===== src/rtl/nlm_linebuf_sched_if.sv =====
// Pixel handshake, line-SRAM access and window-tag signals of the NLM line buffer scheduler.
// master = scheduler side, slave = stream source / SRAM / NLM stage side.
interface nlm_linebuf_sched_if #(
  parameter int ADDR_WIDTH = 12,
  parameter int ROW_WIDTH  = 12,
  parameter int WIN_RADIUS = 2
);
  localparam int NL = 2 * WIN_RADIUS + 1;
  localparam int LW = $clog2(NL);

  logic                  pix_valid_i;
  logic                  pix_ready_o;
  logic [NL-1:0]         wren_to_sram_o;
  logic [ADDR_WIDTH-1:0] wraddr_to_sram_o;
  logic                  rden_from_sram_o;
  logic [ADDR_WIDTH-1:0] rdaddr_from_sram_o;
  logic                  win_valid_o;
  logic [ROW_WIDTH-1:0]  win_row_o;
  logic [ADDR_WIDTH-1:0] win_col_o;
  logic [LW-1:0]         center_line_o;

  modport master (
    input  pix_valid_i,
    output pix_ready_o, wren_to_sram_o, wraddr_to_sram_o,
           rden_from_sram_o, rdaddr_from_sram_o,
           win_valid_o, win_row_o, win_col_o, center_line_o
  );

  modport slave (
    output pix_valid_i,
    input  pix_ready_o, wren_to_sram_o, wraddr_to_sram_o,
           rden_from_sram_o, rdaddr_from_sram_o,
           win_valid_o, win_row_o, win_col_o, center_line_o
  );
endinterface


===== src/rtl/nlm_linebuf_sched.sv =====
// Line-SRAM sequencer for the NLM window: rotating one-hot writes, column-synchronous
// reads across all lines, and window-centre tagging through fill, run and flush phases.
module nlm_linebuf_sched #(
  parameter int DATA_WIDTH   = 16,
  parameter int ADDR_WIDTH   = 12,
  parameter int IMAGE_WIDTH  = 4032,
  parameter int IMAGE_HEIGHT = 3024,
  parameter int WIN_RADIUS   = 2,
  parameter int ROW_WIDTH    = 12
) (
  input  logic                clk,
  input  logic                rst,
  input  logic                en_i,
  input  logic                frame_start_i,
  nlm_linebuf_sched_if.master bus,
  output logic                busy_o,
  output logic                frame_done_o
);
  localparam int NL = 2 * WIN_RADIUS + 1;
  localparam int LW = $clog2(NL);

  localparam logic [ADDR_WIDTH-1:0] COL_LAST       = ADDR_WIDTH'(IMAGE_WIDTH - 1);
  localparam logic [ROW_WIDTH-1:0]  ROW_FILL_LAST  = ROW_WIDTH'(WIN_RADIUS - 1);
  localparam logic [ROW_WIDTH-1:0]  ROW_RUN_LAST   = ROW_WIDTH'(IMAGE_HEIGHT - 1);
  localparam logic [ROW_WIDTH-1:0]  ROW_FLUSH_LAST = ROW_WIDTH'(IMAGE_HEIGHT + WIN_RADIUS - 1);
  localparam logic [ROW_WIDTH-1:0]  ROW_R          = ROW_WIDTH'(WIN_RADIUS);
  localparam logic [LW-1:0]         LINE_LAST      = LW'(NL - 1);
  localparam logic [LW:0]           CTR_OFF        = (LW + 1)'(NL - WIN_RADIUS);
  localparam logic [LW:0]           NL_EXT         = (LW + 1)'(NL);

  typedef enum logic [2:0] {IDLE, FILL, RUN, FLUSH, DONE} state_t;

  state_t                state, state_next;
  logic [ADDR_WIDTH-1:0] col;
  logic [ROW_WIDTH-1:0]  in_row;
  logic [LW-1:0]         wr_line;
  logic                  pix_ready, accept, rd_issue, last_read, start;
  logic [LW:0]           ctr_sum;
  logic [LW-1:0]         center_next;

  always_ff @(posedge clk) begin
    if (rst) state <= IDLE;
    else     state <= state_next;
  end

  always_comb begin
    state_next = state;
    pix_ready  = 1'b0;
    accept     = 1'b0;
    rd_issue   = 1'b0;
    last_read  = 1'b0;
    start      = 1'b0;
    unique case (state)
      IDLE: begin
        start = frame_start_i && en_i;
        if (start) state_next = FILL;
      end
      FILL: begin
        pix_ready = en_i;
        accept    = pix_ready && bus.pix_valid_i;
        if (accept && in_row == ROW_FILL_LAST && col == COL_LAST) state_next = RUN;
      end
      RUN: begin
        pix_ready = en_i;
        accept    = pix_ready && bus.pix_valid_i;
        rd_issue  = accept;
        if (accept && in_row == ROW_RUN_LAST && col == COL_LAST) state_next = FLUSH;
      end
      FLUSH: begin
        rd_issue  = en_i;
        last_read = en_i && in_row == ROW_FLUSH_LAST && col == COL_LAST;
        if (last_read) state_next = DONE;
      end
      DONE: if (en_i) state_next = IDLE;
      default: state_next = IDLE;
    endcase
  end

  // wr_line equals in_row mod NL, so the centre line sits R lines behind it.
  always_comb begin
    ctr_sum     = {1'b0, wr_line} + CTR_OFF;
    center_next = (ctr_sum >= NL_EXT) ? LW'(ctr_sum - NL_EXT) : LW'(ctr_sum);
  end

  assign bus.pix_ready_o        = pix_ready;
  assign bus.wren_to_sram_o     = accept ? (NL'(1) << wr_line) : '0;
  assign bus.wraddr_to_sram_o   = accept ? col : '0;
  assign bus.rden_from_sram_o   = rd_issue;
  assign bus.rdaddr_from_sram_o = rd_issue ? col : '0;
  assign busy_o                 = (state != IDLE);

  // wr_line keeps rotating through FLUSH so the centre-line derivation stays valid there.
  always_ff @(posedge clk) begin
    if (rst) begin
      col               <= '0;
      in_row            <= '0;
      wr_line           <= '0;
      bus.win_valid_o   <= 1'b0;
      bus.win_row_o     <= '0;
      bus.win_col_o     <= '0;
      bus.center_line_o <= '0;
      frame_done_o      <= 1'b0;
    end else begin
      bus.win_valid_o <= rd_issue;
      frame_done_o    <= last_read;
      if (rd_issue) begin
        bus.win_row_o     <= in_row - ROW_R;
        bus.win_col_o     <= col;
        bus.center_line_o <= center_next;
      end
      if (start) begin
        col     <= '0;
        in_row  <= '0;
        wr_line <= '0;
      end else if (accept || rd_issue) begin
        if (col == COL_LAST) begin
          col <= '0;
          if (!last_read) begin
            in_row  <= in_row + ROW_WIDTH'(1);
            wr_line <= (wr_line == LINE_LAST) ? '0 : wr_line + LW'(1);
          end
        end else begin
          col <= col + ADDR_WIDTH'(1);
        end
      end
    end
  end
endmodule


===== src/flat_wrapper.sv =====
// flat-port wrapper written by rule: the top's interface ports become plain ports
module nlm_linebuf_sched_flat 
#(
  parameter int DATA_WIDTH   = 16,
  parameter int ADDR_WIDTH   = 12,
  parameter int IMAGE_WIDTH  = 4032,
  parameter int IMAGE_HEIGHT = 3024,
  parameter int WIN_RADIUS   = 2,
  parameter int ROW_WIDTH    = 12
)
  (clk, rst, en_i, frame_start_i, busy_o, frame_done_o, bus_pix_valid_i, bus_pix_ready_o, bus_wren_to_sram_o, bus_wraddr_to_sram_o, bus_rden_from_sram_o, bus_rdaddr_from_sram_o, bus_win_valid_o, bus_win_row_o, bus_win_col_o, bus_center_line_o);
  nlm_linebuf_sched_if #(.ADDR_WIDTH(ADDR_WIDTH), .ROW_WIDTH(ROW_WIDTH), .WIN_RADIUS(WIN_RADIUS)) bus_i ();
  input  logic clk;
  input  logic rst;
  input  logic en_i;
  input  logic frame_start_i;
  output logic busy_o;
  output logic frame_done_o;
  input wire logic [$bits(bus_i.pix_valid_i)-1:0] bus_pix_valid_i;
  output wire logic [$bits(bus_i.pix_ready_o)-1:0] bus_pix_ready_o;
  output wire logic [$bits(bus_i.wren_to_sram_o)-1:0] bus_wren_to_sram_o;
  output wire logic [$bits(bus_i.wraddr_to_sram_o)-1:0] bus_wraddr_to_sram_o;
  output wire logic [$bits(bus_i.rden_from_sram_o)-1:0] bus_rden_from_sram_o;
  output wire logic [$bits(bus_i.rdaddr_from_sram_o)-1:0] bus_rdaddr_from_sram_o;
  output wire logic [$bits(bus_i.win_valid_o)-1:0] bus_win_valid_o;
  output wire logic [$bits(bus_i.win_row_o)-1:0] bus_win_row_o;
  output wire logic [$bits(bus_i.win_col_o)-1:0] bus_win_col_o;
  output wire logic [$bits(bus_i.center_line_o)-1:0] bus_center_line_o;
  assign bus_i.pix_valid_i = bus_pix_valid_i;
  assign bus_pix_ready_o = bus_i.pix_ready_o;
  assign bus_wren_to_sram_o = bus_i.wren_to_sram_o;
  assign bus_wraddr_to_sram_o = bus_i.wraddr_to_sram_o;
  assign bus_rden_from_sram_o = bus_i.rden_from_sram_o;
  assign bus_rdaddr_from_sram_o = bus_i.rdaddr_from_sram_o;
  assign bus_win_valid_o = bus_i.win_valid_o;
  assign bus_win_row_o = bus_i.win_row_o;
  assign bus_win_col_o = bus_i.win_col_o;
  assign bus_center_line_o = bus_i.center_line_o;
  nlm_linebuf_sched #(.DATA_WIDTH(DATA_WIDTH), .ADDR_WIDTH(ADDR_WIDTH), .IMAGE_WIDTH(IMAGE_WIDTH), .IMAGE_HEIGHT(IMAGE_HEIGHT), .WIN_RADIUS(WIN_RADIUS), .ROW_WIDTH(ROW_WIDTH)) u_core (.clk(clk), .rst(rst), .en_i(en_i), .frame_start_i(frame_start_i), .bus(bus_i), .busy_o(busy_o), .frame_done_o(frame_done_o));
endmodule

===== config.mk =====
export PLATFORM = ihp-sg13g2
export DESIGN_NAME = nlm_linebuf_sched_flat
export DESIGN_NICKNAME = d
export VERILOG_FILES = /design/src/rtl/nlm_linebuf_sched_if.sv /design/src/rtl/nlm_linebuf_sched.sv /design/src/flat_wrapper.sv
export SDC_FILE = /design/constraint.sdc
export NUM_CORES = 1
export LEC_CHECK = 0
export ABC_AREA = 1
export BUFFER_PORTS_ARGS = -buffer_cell sg13g2_buf_2
export CAP_MARGIN = 25
export CORE_MARGIN = 20
export CORE_UTILIZATION = 50
export DETAILED_ROUTE_END_ITERATION = 8
export PLACE_DENSITY = 0.82
export SLEW_MARGIN = 30
export SYNTH_ARGS = -nofsm -noshare
export SYNTH_HDL_FRONTEND = slang
export SYNTH_SLANG_ARGS = --single-unit

===== constraint.sdc =====
create_clock -name clk -period 1.6 [get_ports clk]
set_input_delay 0.32 -clock clk [delete_from_list [all_inputs] [get_ports clk]]
set_output_delay 0.32 -clock clk [all_outputs]
set_load 0.03 [all_outputs]

* After elaboration in Yosys (flattened, before gate mapping) *
Index checks and enable logic that the tools add are counted.

word-level totals
  output and inout port bits = 61
  input bits = 5
  word-level logic and storage cells = 64
  flip-flop bits (word level) = 59

cells by class
  reduce and logical (&&, ||, !) cells = 15
  eq/ne operators = 14
  add/sub/neg operators = 6
  shift-type cells = 1
  muxes and demuxes = 17
  bitwise operators = 1
  order comparisons = 1

operators with widths
  kind                   number
  $eq 12x12->1 const B   3
  $mux 12                3
  $add 12x1->12 const B  2
  $mux 3                 7
  $pmux 3 s5             1
  $eq 12x1->1 const B    1
  $sub 12x2->12 const B  1
  $logic_and 1x1->1      8
  $ne 2x1->1 const B     4
  $eq 3x2->1 const B     2
  $eq 3x3->1 const B     2
  $mux 5                 1
  $reduce_and 5->1       1
  $shl 1x3->5 const A    1
  $add 3x2->4 const B    1
  $ge 4x3->1 const B     1
  $mux 1                 4
  $reduce_or 2->1        2
  $add 3x1->3 const B    1
  $eq 3x1->1 const B     1
  $logic_not 3->1        1
  $reduce_and 3->1       1
  $reduce_bool 3->1      1
  $sub 3x3->3 const B    1
  other kinds (4)        4

* Logic depth before layout (Yosys ltp) *
  word-level depth = 6
  mapped depth = 12
  mapped depth without buffers = 12

* Worst setup path before layout *
Ideal clock, no wire load.

  kind = input port to output port
  start = input port bus_pix_valid_i
  end = output port bus_wren_to_sram_o[2]
  setup slack = 0.290 ns
  data arrival time = 0.990 ns
  path buffers = 0
  cell stages on the path = 5
  data required time = 1.280 ns
  cells stage by stage = nand2_1 -> nand2b_2 -> inv_1 -> nand2_1 -> nor3_1

between the ends
  longest elaborated chain between the ends = 3

RTL lines
  element            RTL line                                          RTL
  from (decl)        flat_wrapper.sv:19                                input wire logic [$bits(bus_i.pix_valid_i)-1:0] bus_pix_valid_i;
  $logic_and 1x1->1  nlm_linebuf_sched.sv:60, nlm_linebuf_sched.sv:65
  $mux 1             n/a
  $mux 5             nlm_linebuf_sched.sv:86                           assign bus.wren_to_sram_o = accept ? (NL'(1) << wr_line) : '0;
  to (decl)          flat_wrapper.sv:21                                output wire logic [$bits(bus_i.wren_to_sram_o)-1:0] bus_wren_to_sram_o;

No other way between the ends.

* Worst setup path after layout *
  start = register u_core.state[1]
  end = output port bus_rdaddr_from_sram_o[8]

between the ends
  longest elaborated chain between the ends = 3
  elaborated cells between the ends (all ways) = 4
  those cells by class = 2 x eq/ne; 2 x mux

RTL lines
  element                 RTL line                 RTL
  from (decl)             nlm_linebuf_sched.sv:33  state_t state, state_next;
  from (signal assigned)  nlm_linebuf_sched.sv:43  else state <= state_next;
  $eq 3x2->1              nlm_linebuf_sched.sv:53  unique case (state)
  $pmux 1 s2 *            nlm_linebuf_sched.sv:53
  $mux 12 *               nlm_linebuf_sched.sv:89  assign bus.rdaddr_from_sram_o = rd_issue ? col : '0;
  to (decl)               flat_wrapper.sv:24       output wire logic [$bits(bus_i.rdaddr_from_sram_o)-1:0] bus_rdaddr_from_sram_o;

Mark *: on every way between the ends. The rest lies on a longest branch, timed or not.

==> results.txt <==
via count -> 3155
most frequent cells in the layout -> nor2_1, nand2_1, buf_2
area of the multi-input gates -> 2586 um2
failing checks -> max-fanout violations
RSZ-0062 raised after global routing -> true
wl on Metal2 -> 6891 um
routability cong. -> 0.5211
Slew HR -> 88.49%
# DRC -> 0
Achievable Freq -> 629.7 MHz
Hold-fix buffers, CTS -> 0
Finished Layout Cells -> 591
Worst-path clk slew -> 0.03 ns
htree depth -> 4
Metal3 wire length -> 5136 um
worst r2r src -> u_core.state[1]
Setup Viol. Count Final -> 0
Peak VDD IR -> 9134 uV
root buf cell -> buf_4
Yosys top cell by area -> dfrbpq_1
Core ar. -> 10920 um2
Sink Count -> 59
post-route ant nets -> 0
Final #Nets -> 593
gr usage total -> 7.798%
Hold WS -> 0.2974 ns
final number of hold-violating endpoints -> 0
final instance area -> 7724 um2
status -> finished, violations left
Unique masters post-synth -> 23
wire length on Metal4 -> 588 um
Longest Clk Path Bufs -> 2
Tightest Pin Transition -> 0.2886 ns
worst clock skew -> 0.005639 ns
area grow syn2layout -> 34.25%
Slew Viols, Final -> 0
diodes inserted -> 0
ratio of cells with drive above 1 in the final layout -> 23.35%
fin util -> 70.70%
DR vias/cell -> 5.338
commonest non-fill, non-tap cell in the layout -> nor2_1
Die W -> 147.3 um
WHS Endpoint -> u_core.bus.win_row_o[7]
DR WL/cell -> 21.35 um
total CTS buffers -> 17
Cell Pwr Density -> 508.7 nW/um2
Synth Register Bits -> 59
Placed Cells -> 549
Critical Path AT -> 1.27 ns
max-fanout violation count -> 1
total area of sequential cells -> 2896 um2
Top Ports -> 66
routed wire length -> 12620 um
die height -> 147.3 um
CP Launch Point -> u_core.state[1]
hold path depth -> 4
post-synth top area share -> 50.24%
Die ar. -> 21690 um2
CP Capture Type -> primary output
Overall Power -> 3929 uW
Mapped Avg Cell Area -> 13.96 um2
Crit Path Category -> reg -> out
vias in the first global route -> 3063
Initial Util -> 52.67%
CP Launch Type -> register
TAP cells -> 0
largest net degree at the start of global routing -> 17
setup slack, reg-to-reg -> 0.09 ns
TritonCTS clock tree -> built
Syn Inst Count -> 412
Remaining Overflow, GRT -> 0
placed instance area -> 6873 um2
row count -> 27
clock latency on the worst-skew pair -> 0.33 ns
Static Leakage -> 0.2495 uW
TritonRoute pass-1 iters -> 4
synthesized area -> 5753 um2
final worst path period share -> 99.25%
Worst EP required -> 1.28 ns
sequential fraction of the synthesis area -> 50.24%
global-route wire length before repair -> 19010 um
initial antenna violation count -> 0
reg2reg path depth -> 14
post-detail-place hpwl -> 9639 um
Port Buffers -> 65
crit-path max FO -> 6
Synth warnings -> 1
R2R Path End -> u_core.in_row[1]
Initial DRC Count -> 216
ranking of synthesized cells by area -> dfrbpq_1, nor2_1, nand2_1
fillers -> 510
Max-Cap Viols -> 0
min-delay src -> rst
min Tclk post-route -> 1.588 ns
HP Class -> in -> reg
==> layout make-up <==
cell class	instances	area share, %
timing repair buffer	109	14.59
multi-input combinational	298	33.47
clock inverter	5	0.3524
inverter	44	3.477
clock buffer	17	5.074
tie	59	5.544
sequential	59	37.49
==> cell families (layout without fill, tap and decap cells) <==
kind of cell,count (synthesis),after routing,synth area share (%)
simple gates,221,221,30.81
compound gates,66,66,10.41
buf+inv,54,175,5.645
other cells,1,59,0.1261
xor+xnor,11,11,2.775
flops,59,59,50.24
==> metal layers <==
layer | up-vias | share of wire (%) | global-route usage [%]
Metal4 | 0 | 4.7 | 0.08560
Metal1 | 1666 | - | -
Metal2 | 1392 | 55 | 20.16
Metal5 | - | 0 | 0
Metal3 | 97 | 41 | 11.97
==> critical path: stages (launching register included) <==
cell and delay, ns:
dfrbpq_2 0.20, inv_4 0.03, nor2_2 0.10, buf_1 0.11, nand2_2 0.11, buf_4 0.12, buf_8 0.08, nor2_2 0.07
buf_4 0.12
==> flip-flops by register name, summed over array words and instances (netlist names) <==
| signal | count |
|---|---|
| u_core.bus.win_col_o | 12 |
| u_core.bus.win_row_o | 12 |
| u_core.col | 12 |
| u_core.in_row | 12 |
| u_core.bus.center_line_o | 3 |
| u_core.state | 3 |
| u_core.wr_line | 3 |
| u_core.bus.win_valid_o | 1 |
| u_core.frame_done_o | 1 |
==> how the worst max path moves through the flow <==
| stage | to | slack [ns] | cells past startpoint |
|---|---|---|---|
| after floorplan | bus_wren_to_sram_o[2] | 0.29 | 5 |
| after global placement | bus_rdaddr_from_sram_o[10] | 0.18 | 8 |
| after detailed placement | u_core.in_row[6] | 0.07 | 12 |
| after CTS | bus_wraddr_to_sram_o[1] | -0.02 | 9 |
| after global routing | bus_wraddr_to_sram_o[6] | -0.10 | 8 |
| final | bus_rdaddr_from_sram_o[8] | 0.01 | 8 |
==> what timing repair did <==
item	CTS	global route
endpoints found under the setup margin	24	42
setup buffers	6	15
pin swaps	0	10
gates resized for setup	9	43
==> synthesized netlist by cell type, drive strengths merged <==
library cell / instances
nand4: 3
o21ai: 23
nor2b: 8
nand2: 80
dfrbpq: 59
xor2: 2
nand2b: 4
nor2: 91
inv: 44
nand3: 10
tiehi: 1
xnor2: 9
a21oi: 43
nor3: 24
buf: 10
nor4: 1
==> stage by stage <==
stage               setup slack, ns  setup TNS, ns
floorplan                    0.2899              0
finish                      0.01199              0
global placement             0.1772              0
global route                -0.1005         -1.460
detailed placement          0.07366              0
CTS                        -0.01576       -0.02215
==> power by group <==
group          internal, uW  switching (uW)
logic                   224             367
clock network           760             420
registers              2120            39.5
No activity file was read; power rests on OpenSTA's default activity.
